`config.mk`:
```
export PLATFORM = ihp-sg13g2
export DESIGN_NAME = auction_bid_collector_flat
export DESIGN_NICKNAME = d
export VERILOG_FILES = /design/src/rtl/auction_bid_collector_if.sv /design/src/rtl/auction_bid_collector.sv /design/src/flat_wrapper.sv
export SDC_FILE = /design/constraint.sdc
export NUM_CORES = 1
export LEC_CHECK = 0
export BUFFER_PORTS_ARGS = -buffer_cell sg13g2_buf_2
export CAP_MARGIN = 20
export CELL_PAD_IN_SITES_DETAIL_PLACEMENT = 0
export CELL_PAD_IN_SITES_GLOBAL_PLACEMENT = 1
export CORE_UTILIZATION = 25
export DETAILED_ROUTE_END_ITERATION = 7
export PLACE_DENSITY = 0.6
export SLEW_MARGIN = 20
export SYNTH_ARGS = -nofsm -noshare
export SYNTH_HDL_FRONTEND = slang
export SYNTH_SLANG_ARGS = --single-unit
```
`constraint.sdc`:
```
create_clock -name clk -period 0.95 [get_ports clk]
set_input_delay 0.1425 -clock clk [delete_from_list [all_inputs] [get_ports clk]]
set_output_delay 0.1425 -clock clk [all_outputs]
set_load 0.01 [all_outputs]
```
`src/rtl/auction_bid_collector_if.sv`:
```
// rtl/auction_bid_collector_if.sv - bid stream in, packed bid vector out
// Purpose: bundles the inbound bid stream and the outbound bid-vector handshake.
// Signals: in_valid/in_ready/in_id/in_bid (bid stream), bid/out_valid/out_ready (vector out).
// Modports: slave = collector side, master = producer/consumer side.
interface auction_bid_collector_if #(
    parameter int N = 2,
    parameter int W = 2
);
    logic                  in_valid;
    logic                  in_ready;
    logic [N-1:0]          in_id;
    logic [W-1:0]          in_bid;
    logic [(2**N)*W-1:0]   bid;
    logic                  out_valid;
    logic                  out_ready;

    modport slave (
        input  in_valid, in_id, in_bid, out_ready,
        output in_ready, bid, out_valid
    );

    modport master (
        output in_valid, in_id, in_bid, out_ready,
        input  in_ready, bid, out_valid
    );
endinterface

```
`src/rtl/auction_bid_collector.sv`:
```
// rtl/auction_bid_collector.sv - sealed-bid collector, one bid per bidder, timeout close
// Purpose: gathers one bid per bidder, closes the round when all have bid or on timeout,
//          then presents the packed bid vector until the auction stage takes it.
// Ports: clk, rst (sync active-low), start, bus (auction_bid_collector_if.slave),
//        received (per-bidder stored flags), dup_err (registered pulse), timed_out.
module auction_bid_collector #(
    parameter int N       = 2,
    parameter int W       = 2,
    parameter int TIMEOUT = 8
) (
    input  logic                    clk,
    input  logic                    rst,
    input  logic                    start,
    auction_bid_collector_if.slave  bus,
    output logic [2**N-1:0]         received,
    output logic                    dup_err,
    output logic                    timed_out
);
    localparam int NB = 2**N;
    localparam int TW = $clog2(TIMEOUT) + 1;

    typedef enum logic [1:0] {IDLE, COLLECT, HOLD} state_t;

    state_t          state;
    state_t          state_next;
    logic [NB*W-1:0] bid_r;
    logic [TW-1:0]   timer;

    logic            accept;
    logic            is_dup;
    logic [NB-1:0]   received_upd;
    logic            all_in;
    logic            timer_expired;

    assign accept        = (state == COLLECT) && bus.in_valid;
    assign is_dup        = received[bus.in_id];
    // received as it will be after this edge; drives the "everyone has bid" exit
    assign received_upd  = received | (accept ? (NB'(1) << bus.in_id) : '0);
    assign all_in        = &received_upd;
    assign timer_expired = (timer == TW'(TIMEOUT - 1));
    assign bus.bid       = bid_r;

    always_ff @(posedge clk) begin
        if (!rst) begin
            state <= IDLE;
        end else begin
            state <= state_next;
        end
    end

    always_comb begin
        state_next    = state;
        bus.in_ready  = 1'b0;
        bus.out_valid = 1'b0;
        case (state)
            IDLE: begin
                if (start) begin
                    state_next = COLLECT;
                end
            end
            COLLECT: begin
                bus.in_ready = 1'b1;
                // completion wins over timeout when both land on the same edge
                if (all_in || timer_expired) begin
                    state_next = HOLD;
                end
            end
            HOLD: begin
                bus.out_valid = 1'b1;
                if (bus.out_ready) begin
                    state_next = IDLE;
                end
            end
            default: begin
                state_next = IDLE;
            end
        endcase
    end

    always_ff @(posedge clk) begin
        if (!rst) begin
            bid_r     <= '0;
            received  <= '0;
            timer     <= '0;
            dup_err   <= 1'b0;
            timed_out <= 1'b0;
        end else begin
            dup_err <= 1'b0;
            case (state)
                IDLE: begin
                    if (start) begin
                        bid_r     <= '0;
                        received  <= '0;
                        timer     <= '0;
                        timed_out <= 1'b0;
                    end
                end
                COLLECT: begin
                    timer    <= timer + 1'b1;
                    received <= received_upd;
                    for (int i = 0; i < NB; i++) begin
                        // first bid stands; a repeat only raises dup_err
                        if (accept && !is_dup && (bus.in_id == N'(i))) begin
                            bid_r[i*W +: W] <= bus.in_bid;
                        end
                    end
                    if (accept && is_dup) begin
                        dup_err <= 1'b1;
                    end
                    if (!all_in && timer_expired) begin
                        timed_out <= 1'b1;
                    end
                end
                default: begin
                end
            endcase
        end
    end
endmodule

```
`src/flat_wrapper.sv`:
```
// flat-port wrapper written by rule: the top's interface ports become plain ports
module auction_bid_collector_flat 
#(
    parameter int N       = 2,
    parameter int W       = 2,
    parameter int TIMEOUT = 8
)
  (clk, rst, start, received, dup_err, timed_out, bus_in_valid, bus_in_id, bus_in_bid, bus_out_ready, bus_in_ready, bus_bid, bus_out_valid);
  auction_bid_collector_if #(.N(N), .W(W)) bus_i ();
  input  logic clk;
  input  logic rst;
  input  logic start;
  output logic [2**N-1:0] received;
  output logic dup_err;
  output logic timed_out;
  input wire logic [$bits(bus_i.in_valid)-1:0] bus_in_valid;
  input wire logic [$bits(bus_i.in_id)-1:0] bus_in_id;
  input wire logic [$bits(bus_i.in_bid)-1:0] bus_in_bid;
  input wire logic [$bits(bus_i.out_ready)-1:0] bus_out_ready;
  output wire logic [$bits(bus_i.in_ready)-1:0] bus_in_ready;
  output wire logic [$bits(bus_i.bid)-1:0] bus_bid;
  output wire logic [$bits(bus_i.out_valid)-1:0] bus_out_valid;
  assign bus_i.in_valid = bus_in_valid;
  assign bus_i.in_id = bus_in_id;
  assign bus_i.in_bid = bus_in_bid;
  assign bus_i.out_ready = bus_out_ready;
  assign bus_in_ready = bus_i.in_ready;
  assign bus_bid = bus_i.bid;
  assign bus_out_valid = bus_i.out_valid;
  auction_bid_collector #(.N(N), .W(W), .TIMEOUT(TIMEOUT)) u_core (.clk(clk), .rst(rst), .start(start), .bus(bus_i), .received(received), .dup_err(dup_err), .timed_out(timed_out));
endmodule
```
`ihp-sg13g2_excerpts/config.mk`:
```
# Excerpt of ihp-sg13g2/config.mk
# A value set with ?= is a default, which the design's own settings replace.
export DONT_USE_CELLS += \
sg13g2_lgcp_1 \
sg13g2_sighold \
sg13g2_slgcp_1 \
sg13g2_dfrbp_2
export CORE_MARGIN ?= 17.5
export PLACE_DENSITY ?= 0.65
export MIN_ROUTING_LAYER    ?= Metal2
export MAX_ROUTING_LAYER    ?= Metal5
```
`ihp-sg13g2_excerpts/tech.lef`:
```
# Excerpt of ihp-sg13g2/lef/sg13g2_tech.lef
LAYER Metal2
  TYPE ROUTING ;
  DIRECTION VERTICAL ;
  PITCH 0.48 ;
  WIDTH 0.20 ;
END Metal2
LAYER Metal3
  TYPE ROUTING ;
  DIRECTION HORIZONTAL ;
  PITCH 0.42 ;
  WIDTH 0.20 ;
END Metal3
LAYER Metal4
  TYPE ROUTING ;
  DIRECTION VERTICAL ;
  PITCH 0.48 ;
  WIDTH 0.20 ;
END Metal4
LAYER Metal5
  TYPE ROUTING ;
  DIRECTION HORIZONTAL ;
  PITCH 0.42 ;
  WIDTH 0.20 ;
END Metal5
# Excerpt of ihp-sg13g2/lef/sg13g2_stdcell.lef
SITE CoreSite
  CLASS CORE ;
  SIZE 0.48 BY 3.78 ;
END CoreSite
```
`ihp-sg13g2_excerpts/setRC.tcl`:
```
# Excerpt of ihp-sg13g2/setRC.tcl
# Resistance in kohm and capacitance in pF, per um of wire. Final timing uses extracted values instead.
set_layer_rc -layer Metal2 -resistance 2.53519E-03 -capacitance 1.69121E-04
set_layer_rc -layer Metal3 -resistance 1.54329E-03 -capacitance 1.82832E-04
set_layer_rc -layer Metal4 -resistance 6.31424E-04 -capacitance 1.66454E-04
set_layer_rc -layer Metal5 -resistance 6.84051E-04 -capacitance 8.57431E-05
set_wire_rc -signal -resistance 2.07259E-03 -capacitance 1.73072E-04
set_wire_rc -clock -resistance 2.48603E-03 -capacitance 1.44812E-04
```
`ihp-sg13g2_excerpts/cells.lib`:
```
/* An excerpt, not the whole library; the values are those that the flow read. It holds, for a
   selection of cell families, the type with the most instances after synthesis of the first run. It
   also covers part of the worst setup path after layout of the first run. Some of that path's arcs
   have their delay table, in full. Where several tables fit an arc's edges, the slowest sets its
   delay; tables that set no delay on this path are left out. Everything else is left out. */
/* ihp-sg13g2/lib/sg13g2_stdcell_typ_1p20V_25C.lib */
library (sg13g2_stdcell_typ_1p20V_25C) {
  delay_model : table_lookup;
  capacitive_load_unit (1,pf);
  leakage_power_unit : "1pW";
  time_unit : "1ns";
  voltage_unit : "1V";
  nom_temperature : 25;
  nom_voltage : 1.2;
  operating_conditions (sg13g2_stdcell_typ_1p20V_25C) {
    process : 1;
    temperature : 25;
    voltage : 1.2;
  }
  lu_table_template (TIMING_DELAY_7x7ds1) {
    variable_1 : input_net_transition;
    variable_2 : total_output_net_capacitance;
  }
  cell (sg13g2_buf_4) {
    area : 14.5152;
    pin (X) {
      direction : "output";
      function : "A";
      timing () {
        related_pin : "A";
        timing_sense : positive_unate;
        timing_type : combinational;
        cell_fall (TIMING_DELAY_7x7ds1) {
          index_1 ("0.0186, 0.0966, 0.174, 0.3294, 0.6408, 1.263, 2.5074");
          index_2 ("0.001, 0.0936, 0.156, 0.2592, 0.432, 0.72, 1.2");
          values ( \
            "0.0624446, 0.126646, 0.162059, 0.219971, 0.3164, 0.47678, 0.744084", \
            "0.0998451, 0.165055, 0.200625, 0.258456, 0.354944, 0.515315, 0.782426", \
            "0.124525, 0.191821, 0.227359, 0.285247, 0.381483, 0.541902, 0.809068", \
            "0.159644, 0.231784, 0.267445, 0.325087, 0.421314, 0.581694, 0.848629", \
            "0.206049, 0.287523, 0.324136, 0.381138, 0.476863, 0.636349, 0.903047", \
            "0.260422, 0.356317, 0.393672, 0.451581, 0.546171, 0.704788, 0.970741", \
            "0.316414, 0.433542, 0.476436, 0.536923, 0.632485, 0.792146, 1.05667" \
          );
        }
      }
    }
    pin (A) {
      direction : "input";
      capacitance : 0.00370215;
    }
  }
  cell (sg13g2_dfrbpq_1) {
    area : 48.9888;
    cell_leakage_power : 510.516;
    pin (Q) {
      direction : "output";
      function : "IQ";
    }
    pin (CLK) {
      direction : "input";
      capacitance : 0.00276968;
    }
    pin (D) {
      direction : "input";
      capacitance : 0.00141962;
    }
    pin (RESET_B) {
      direction : "input";
      capacitance : 0.00508666;
    }
    ff (IQ,IQN) {
      clear : "RESET_B'";
      clocked_on : "CLK";
      next_state : "D";
    }
  }
  cell (sg13g2_nand2_1) {
    area : 7.2576;
    cell_leakage_power : 81.2456;
    pin (Y) {
      direction : "output";
      function : "!(A*B)";
    }
    pin (A) {
      direction : "input";
      capacitance : 0.00288593;
    }
    pin (B) {
      direction : "input";
      capacitance : 0.00297812;
    }
  }
  cell (sg13g2_nor3_2) {
    area : 16.3296;
    pin (Y) {
      direction : "output";
      function : "!(A+B+C)";
      timing () {
        related_pin : "C";
        timing_sense : negative_unate;
        timing_type : combinational;
        cell_rise (TIMING_DELAY_7x7ds1) {
          index_1 ("0.0186, 0.0966, 0.174, 0.3294, 0.6408, 1.263, 2.5074");
          index_2 ("0.001, 0.0468, 0.078, 0.1296, 0.216, 0.36, 0.6");
          values ( \
            "0.0462979, 0.253526, 0.390759, 0.617562, 0.997037, 1.62928, 2.68308", \
            "0.0695274, 0.282839, 0.420789, 0.648393, 1.02916, 1.66096, 2.71514", \
            "0.0837911, 0.313448, 0.451341, 0.678827, 1.05892, 1.69223, 2.74592", \
            "0.103388, 0.372808, 0.514885, 0.74282, 1.1224, 1.75539, 2.80949", \
            "0.131708, 0.469908, 0.631673, 0.872589, 1.25616, 1.88833, 2.94145", \
            "0.171893, 0.606864, 0.806901, 1.08925, 1.50625, 2.1514, 3.20189", \
            "0.229713, 0.794729, 1.05377, 1.40776, 1.91268, 2.63493, 3.73142" \
          );
        }
      }
    }
    pin (A) {
      direction : "input";
      capacitance : 0.00575969;
    }
    pin (B) {
      direction : "input";
      capacitance : 0.0057518;
    }
    pin (C) {
      direction : "input";
      capacitance : 0.00557185;
    }
  }
  cell (sg13g2_o21ai_1) {
    area : 9.072;
    cell_leakage_power : 126.64;
    pin (Y) {
      direction : "output";
      function : "!((A1+A2)*B1)";
      timing () {
        related_pin : "B1";
        timing_sense : negative_unate;
        timing_type : combinational;
        when : "(!A1 * A2)";
        cell_rise (TIMING_DELAY_7x7ds1) {
          index_1 ("0.0186, 0.0966, 0.174, 0.3294, 0.6408, 1.263, 2.5074");
          index_2 ("0.001, 0.0234, 0.039, 0.0648, 0.108, 0.18, 0.3");
          values ( \
            "0.0262113, 0.103863, 0.156151, 0.242507, 0.386914, 0.627693, 1.0289", \
            "0.049992, 0.147256, 0.200681, 0.287231, 0.43188, 0.672791, 1.0747", \
            "0.0625123, 0.18345, 0.241251, 0.329751, 0.474512, 0.715363, 1.11694", \
            "0.0802571, 0.241576, 0.311932, 0.411152, 0.56194, 0.803997, 1.20556", \
            "0.103777, 0.328262, 0.421662, 0.547293, 0.722422, 0.979961, 1.38616", \
            "0.13537, 0.446501, 0.576663, 0.744918, 0.972709, 1.28196, 1.72688", \
            "0.176977, 0.604649, 0.788552, 1.02673, 1.33513, 1.7471, 2.29607" \
          );
        }
      }
    }
    pin (A1) {
      direction : "input";
      capacitance : 0.00337155;
    }
    pin (A2) {
      direction : "input";
      capacitance : 0.0033406;
    }
    pin (B1) {
      direction : "input";
      capacitance : 0.00320963;
    }
  }
}
```
Use of the excerpt's cells after synthesis of the first run
Cells by type
  nand2_1: number 21, area of all instances 152.4 um2
  dfrbpq_1: number 20, area of all instances 979.8 um2
  o21ai_1: number 14, area of all instances 127.0 um2
  nor3_2: number 1, area of all instances 16.3 um2
  types not in the excerpt (21): number 63, area of all instances 602.2 um2
  total: number 119, area of all instances 1877.8 um2

Worst setup path after layout of the first run, arc by arc
With extracted wires. A load is pins plus wire; the timer also models wire resistance, so a delay can differ from the table's value at that load.
Start of the path
  path type: reg2reg
  launch clock arrival: 0.1883 ns
Arcs
  dfrbpq_2: arc CLK->Q, edge in and out rise->fall, wire delay to the input 0.0000 ns, input slew 0.0434 ns, load 0.0179 pF, cell delay 0.2016 ns
  nand3b_1: arc A_N->Y, edge in and out fall->fall, wire delay to the input 0.0002 ns, input slew 0.0402 ns, load 0.0039 pF, cell delay 0.1028 ns
  buf_4: arc A->X, edge in and out fall->fall, wire delay to the input 0.0000 ns, input slew 0.0611 ns, load 0.0404 pF, cell delay 0.1101 ns
  nor3_2: arc C->Y, edge in and out fall->rise, wire delay to the input 0.0004 ns, input slew 0.0451 ns, load 0.0061 pF, cell delay 0.0774 ns
  buf_1: arc A->X, edge in and out rise->rise, wire delay to the input 0.0000 ns, input slew 0.0764 ns, load 0.0084 pF, cell delay 0.0961 ns
  nor2b_2: arc B_N->Y, edge in and out rise->rise, wire delay to the input 0.0002 ns, input slew 0.0443 ns, load 0.0179 pF, cell delay 0.1409 ns
  nand2_1: arc A->Y, edge in and out rise->fall, wire delay to the input 0.0004 ns, input slew 0.0978 ns, load 0.0040 pF, cell delay 0.0683 ns
  o21ai_1: arc B1->Y, edge in and out fall->rise, wire delay to the input 0.0000 ns, input slew 0.0482 ns, load 0.0044 pF, cell delay 0.0483 ns
End of the path
  arrival: 1.0350 ns
  required time: 1.0081 ns
  path slack: -0.0269 ns

==> results.md, run 1 <==
- Clock transition at path regs: 0.04 ns
- Unrepaired setup endpoints after global routing: yes
- Final worst hold slack: between 0.1 and 0.15 ns
- Synthesis Warnings: 1
- Ratio of final minimum period to clock period: 1.03
- Drt pass-1 iters: 4
- Reported leakage power: approximately 300 nW
- Relative max-transition margin: 0.926
- Fin Clk Skew: between 0.0015 and 0.002 ns
- Fmax: between 1000 and 1500 MHz
- Die Width: 122 microns
- Mapped Cells: roughly 120
- Hold Path Class: in -> reg
- Final net count: between 150 and 200
- Num Clock Sinks: 20
- Cells along the critical path: nand3b_1 -> buf_4 -> nor3_2 -> buf_1 -> nor2b_2 -> nand2_1 -> o21ai_1
- Power per cell area: between 600 and 700 nW/um^2
- Violations in the final reports: setup timing
- Metal3 Routed Length: about 1800 microns
- Remaining number of nets flagged by the antenna check after routing: 0
- Path type of the worst setup path: reg -> reg
- Synthesized flop and latch total: 20
- Wirelength, routed: 3970 microns
- TritonCTS buffer count: 5
- Effective utilization at floorplan: 0.261
- Routed length per placed instance: 20.9 microns
- Count of fill cells added during filler insertion: ~480
- Clk root buf: sg13g2_buf_4
- H-tree depth reported by CTS: 2
- CP Max Fanout: 6
- Wire length on Metal4: around 26 microns
- Worst EP required: between 1 and 1.5 ns
- Worst-skew pair later-pin latency: between 0.15 and 0.2 ns
- Top routing layer in use: Metal4
- Iter 0 DRT Violations: 50
- Overall Global Routing Usage: 0.0384
- Setup slack after layout: -0.0269 ns
- Kind of start point of the critical path: flip-flop
- Maximum number of pins on one net before global-route repair: 9
- Buffers added on ports: 24
- Synthesized area divided by synthesized cell count: approximately 16 sq um
- Area of the mapped netlist: approximately 1900 sq um
- Cell with the largest stage delay on the worst path: sg13g2_dfrbpq_2
- Number of placed I/O pins: 25
- Total count of max-transition violations in the final report: 0
- Metal2 WL: between 2000 and 2500 microns
- Final weighted congestion of routability-driven global placement: ~0.47
- Maxcap violations: 0
- Post-Place Worst Slack: -0.0827 ns
- Placeable Area: between 7000 and 8000 sq um
- Global-route wire length before repair: between 6000 and 7000 microns
- Vias in the first global route: approximately 1000
- Final-report setup violation count: 3
- Vert. Die Dim: 122 microns
- Number of hold violations in the final report: 0
- Number of distinct library cell variants in the gate-level netlist after synthesis: 25
- Result of the run: finished, violations left
- Overflow left after global routing: 0
- Critical path endpoint category: flip-flop
- Number of antenna violations at the first check in global routing: 0
- Standard-cell row count: 22
- Clk buf depth: 2
- Design Power: 1.75 mW
- Final period demand of the worst path: between 0.9 and 1 ns
- Most common flop cell mapped by yosys: sg13g2_dfrbpq_1
- Area added between synthesis and finish: 39.1%
- Post-route DRC violation count: 0
- Vias per inst: roughly 5.1
- Post-detailed-placement half-perimeter wirelength: 3120 microns
- Largest stage delay on the critical path: ~0.20 ns
- Via count: 968
- Part of the Yosys area used for sequential elements: 0.522
- Fraction of layout instances using a drive strength above 1: 0.305
- Area of the die: about 15000 sq um
- Maximum vdd drop: 4.60 mV
- Number of well taps: 0
- CTS tree: done
- Number of diodes: 0
- Worst Tran Pin Value: roughly 0.18 ns
- Pins over their fanout limit: 0
- Arrival @ worst endpoint: just over 1 ns
[logic make-up (layout without fill, tap and decap cells)]
family / count (synthesis) / count (layout) / share of synthesized area
compound gates: 23 / 23 / 0.119
buf+inv: 11 / 63 / 0.0367
flops: 20 / 20 / 0.522
mux: 1 / 1 / 0.0203
other cells: 1 / 20 / 0.00387
simple gates: 63 / 63 / 0.299
[metrics by stage]
| step | cells | utilization | TNS (ns) | area [sq um] |
|---|---|---|---|---|
| 2_1_floorplan | 138 | - | 0 | 2020 |
| 3_3_place_gp | 175 | 0.327 | -0.0256 | 2350 |
| 3_5_place_dp | 175 | 0.327 | -0.208 | 2350 |
| 4_1_cts | 184 | 0.345 | -0.0693 | 2480 |
| 5_1_grt | 190 | 0.364 | -0.595 | 2610 |
| 6_report | 190 | 0.364 | -0.0409 | 2610 |
[synth_stat cells (all sizes together) (3+ instances only)]
library cell,number,area [sq um]
nand2,21,152
dfrbpq,20,980
o21ai,14,127
inv,8,43.5
nor2,8,58.1
nor3,7,70.8
nor2b,6,65.3
and2,5,45.4
a22oi,4,43.4
a21oi,3,27.2
buf,3,25.4
nand3,3,27.2
or2,3,29.0
[worst max-delay path, delay by kind of cell (launching register included)]
kind	cells	cell delay, ns
compound gates	1	0.05
buf+inv	2	0.21
flops	1	0.20
simple gates	4	0.39
[metal layers]
metal / up-vias / track usage
Metal1: 540 / -
Metal2: 420 / 0.0977
Metal3: 8 / 0.0602
Metal5: - / 0
Metal4: 0 / 0
[cell type report]
class / count / area, sq um / area share
tie: 20 / 145 / 0.0556
timing repair buffer: 47 / 446 / 0.171
clock buffer: 8 / 94.3 / 0.0361
multi-input combinational: 87 / 898 / 0.344
sequential: 20 / 985 / 0.377
inverter: 8 / 43.5 / 0.0167
[state kept, by name, indices dropped and copies added, names as in the netlist]
signal	count
u_core.bus.bid	8
u_core.timer	4
u_core.timed_out	1
u_core.state	2
u_core.received	4
u_core.dup_err	1
[power breakdown]
part	total (mW)	internal, mW	switching (mW)
logic	0.155	0.0715	0.0837
clock network	0.430	0.229	0.201
registers	1.17	1.16	0.00840
total	1.75	1.46	0.293
[cells in the final DEF (no fill, tap or decap), types with 4 or more instances in the layout]
cell type,instances
sg13g2_buf_4,6
sg13g2_and2_1,4
sg13g2_nor2b_2,5
sg13g2_nor3_2,4
sg13g2_nor2_1,7
sg13g2_a22oi_1,4
sg13g2_o21ai_1,14
sg13g2_nand2_1,17
sg13g2_buf_1,19
sg13g2_inv_1,8
sg13g2_dfrbpq_1,17
sg13g2_tiehi,20
sg13g2_buf_2,27
sg13g2_nand2_2,4
[path summary, 6_finish.rpt]
| kind | startpoint | to | slack [ns] | depth (start not counted) |
|---|---|---|---|---|
| worst max-delay path | u_core.state[1]$_SDFFE_PN0P_ | u_core.bus.bid[2]$_SDFFE_PN0P_ | -0.03 | 7 |
| worst min-delay path | rst | u_core.timer[3]$_SDFFE_PN0P_ | 0.13 | 2 |
| worst max register to register | u_core.state[1]$_SDFFE_PN0P_ | u_core.bus.bid[2]$_SDFFE_PN0P_ | -0.03 | 7 |
| worst min register to register | u_core.timed_out$_SDFFE_PN0P_ | u_core.timed_out$_SDFFE_PN0P_ | 0.29 | 2 |
[timing repair]
item                       in CTS  in global routing
setup buffers                   1                  6
pin swaps                       1                 13
hold endpoints to repair        0                  0
hold buffers                    0                  0
cloned                          0                  0
setup endpoints to repair      11                 15
gates resized for setup         4                 15
No activity file was read; power rests on OpenSTA's default activity.
==> run 2: changes to the inputs <==
--- a/config.mk
+++ b/config.mk
@@ -7,11 +7,11 @@
 export LEC_CHECK = 0
 export BUFFER_PORTS_ARGS = -buffer_cell sg13g2_buf_2
 export CAP_MARGIN = 20
-export CELL_PAD_IN_SITES_DETAIL_PLACEMENT = 0
-export CELL_PAD_IN_SITES_GLOBAL_PLACEMENT = 1
+export CELL_PAD_IN_SITES_DETAIL_PLACEMENT = 1
+export CELL_PAD_IN_SITES_GLOBAL_PLACEMENT = 2
 export CORE_UTILIZATION = 25
 export DETAILED_ROUTE_END_ITERATION = 7
-export PLACE_DENSITY = 0.6
+export PLACE_DENSITY = 0.69
 export SLEW_MARGIN = 20
 export SYNTH_ARGS = -nofsm -noshare
 export SYNTH_HDL_FRONTEND = slang
==> run 2 against run 1 <==
The flow still finishes with violations (setup timing). Die area stayed put. Sequential power hardly changed. Maximum frequency is 2.3% lower. Register-to-register slack worse by 0.02 ns. Clock power is 1% lower. Largest power group unchanged. Highest routed layer unchanged.
==> results.md, run 2 (synthesis results as in run 1) <==
- Number of antenna violations at the first check in global routing: 0
- Most frequent cells in the layout: sg13g2_buf_2 (28), sg13g2_tiehi (20), sg13g2_dfrbpq_1 (18)
- Post-route DRC violation count: 0
- Clk network pwr share: 0.244
- Ratio of final minimum period to clock period: 1.05
- Result of the run: finished, violations left
- Total count of max-transition violations in the final report: 0
- Post-detailed-placement half-perimeter wirelength: around 3300 microns
- Worst-skew pair later-pin latency: about 0.19 ns
- Unrepaired setup endpoints after global routing: yes
- Setup slack after layout: -0.0494 ns
- Number of flip-flops under the largest register name: 8
- Fin Clk Skew: 0.00309 ns
- Metal2 WL: approximately 2400 microns
- Area added between synthesis and finish: 35.8%
- Internal Power: 1.45 mW
- Cells along the critical path: nand3b_1 -> buf_2 -> buf_1 -> nor3_2 -> nor2b_2 -> nand2_1 -> o21ai_1
- Violations in the final reports: setup timing
- Wire length on Metal4: 41 microns
- Vias per inst: between 5 and 6
- Critical path endpoint category: flip-flop
- Iter 0 DRT Violations: slightly above 50
- Worst Tran Pin Value: between 0.2 and 0.25 ns
- Final period demand of the worst path: ~1.0 ns
- Most frequent standard cell in the layout excluding fill and tap cells: sg13g2_buf_2
- TritonCTS buffer count: 5
- Placeable Area: between 7000 and 8000 sq um
- Switching power as a share of total power: 0.164
- Final net count: slightly below 200
- Family of cells with the greatest summed delay on the critical path: simple AND/OR/NAND/NOR gates
- Standard-cell row count: 22
- Number of placed I/O pins: 25
- Maximum number of pins on one net before global-route repair: 9
- Post-Place Worst Slack: -0.0995 ns
- Number of well taps: 0
- Cell with the largest stage delay on the worst path: sg13g2_dfrbpq_2
- Hold Path Origin: rst
- Final-report setup violation count: 9
- Maxcap violations: 0
- Final weighted congestion of routability-driven global placement: around 0.47
- Global-route wire length before repair: about 6500 microns
- Kind of start point of the critical path: flip-flop
- Vert. Die Dim: about 120 microns
- Routed length per placed instance: ~23 microns
- Pins over their fanout limit: 0
- CP Max Fanout: 6
- Beginning of the critical path: u_core.state[1]$_SDFFE_PN0P_
- Combinational Power Share: 0.086
- Relative max-transition margin: 0.905
- Effective utilization at floorplan: 0.261
- Overflow left after global routing: 0
- Clock transition at path regs: 0.04 ns
- Clk buf depth: 2
- Drt pass-1 iters: 4
- Fmax: between 1000 and 1500 MHz
- Clk root buf: sg13g2_buf_4
- Metal3 Routed Length: about 1800 microns
- Number of hold buffers added after cts: 0
- Number of hold violations in the final report: 0
- Overall Global Routing Usage: 0.0407
- Maximum vdd drop: between 5 and 6 mV
- Final worst hold slack: approximately 0.13 ns
- Arrival @ worst endpoint: 1.06 ns
- Worst EP required: 1.02 ns
- Vias in the first global route: 1031
- Fraction of power consumed by sequential logic: 0.670
- Via count: about 960
- Path type of the worst setup path: reg -> reg
- Buffers added on ports: 24
- Final design utilization: 0.355
- Buf/Inv on CP: 2
- Switching power: about 280 uW
- Remaining number of nets flagged by the antenna check after routing: 0
- H-tree depth reported by CTS: 2
- CTS tree: done
- Wirelength, routed: between 4000 and 5000 microns
- Area of the die: about 15000 sq um
- Fraction of layout instances using a drive strength above 1: 0.301
- Hold Path Class: in -> reg
- Die Width: 122 microns
- Largest stage delay on the critical path: 0.20 ns
- Number of diodes: 0
- Reported leakage power: approximately 280 nW
- Power per cell area: 682 nW/um^2
- RR Startpoint: u_core.state[1]$_SDFFE_PN0P_
- Num Clock Sinks: 20
run 2: changes by cell type in the layout (fill, tap and decap cells not counted):
| cell | delta |
|---|---|
| sg13g2_buf_8 | -1 |
| sg13g2_a21oi_1 | +1 |
| sg13g2_buf_4 | -1 |
| sg13g2_and2_2 | +2 |
| sg13g2_dfrbpq_1 | +1 |
| sg13g2_dfrbpq_2 | -1 |
| sg13g2_nor3_2 | -1 |
| sg13g2_nor3_1 | +1 |
| sg13g2_a21oi_2 | -1 |
| sg13g2_and2_1 | -2 |
| sg13g2_buf_2 | +1 |
| sg13g2_buf_1 | -3 |
run 2: path summary, 6_finish.rpt:
path	slack (ns)	cells past startpoint	end
min reg2reg	0.30	2	u_core.bus.bid[0]$_SDFFE_PN0P_
min	0.13	2	u_core.timer[3]$_SDFFE_PN0P_
max	-0.05	7	u_core.bus.bid[0]$_SDFFE_PN0P_
max reg2reg	-0.05	7	u_core.bus.bid[0]$_SDFFE_PN0P_
run 2: metal layers:
layer | GRT usage | vias up | share of wire
Metal5 | 0 | - | 0
Metal4 | 0 | 0 | 0.0098
Metal3 | 0.0630 | 6 | 0.42
Metal2 | 0.105 | 422 | 0.57
Metal1 | - | 536 | -
run 2: stage by stage:
stage / cell area, sq um / power (mW) / instances / setup TNS [ns]
2_1_floorplan: 2020 / 1.25 / 138 / 0
3_3_place_gp: 2370 / 1.32 / 175 / -0.134
3_5_place_dp: 2370 / 1.32 / 175 / -0.288
4_1_cts: 2500 / 1.76 / 184 / -0.0725
5_1_grt: 2550 / 1.81 / 186 / -1.22
6_report: 2550 / 1.74 / 186 / -0.208
run 2: repair_timing:
action                                  4_1_cts  5_1_grt
pin swaps                                     6       10
gates resized for setup                       7        9
endpoints found under the setup margin       12       16
setup buffers                                 1        2
run 2: layout make-up:
cell class	instances	area [sq um]
Fill cell	546	4630
Inverter	8	43.5
Timing Repair Buffer	43	396
Multi-Input combinational cell	87	889
Sequential cell	20	983
Clock buffer	8	94.3
Tie cell	20	145
run 2: power groups by stage:
stage | Sequential, mW | Combinational (mW) | Clock [mW]
3_3_place_gp | 1.18 | 0.139 | 0
4_1_cts | 1.16 | 0.144 | 0.447
2_1_floorplan | 1.18 | 0.0708 | 0
5_1_grt | 1.17 | 0.167 | 0.482
3_5_place_dp | 1.18 | 0.140 | 0
6_report | 1.17 | 0.149 | 0.424
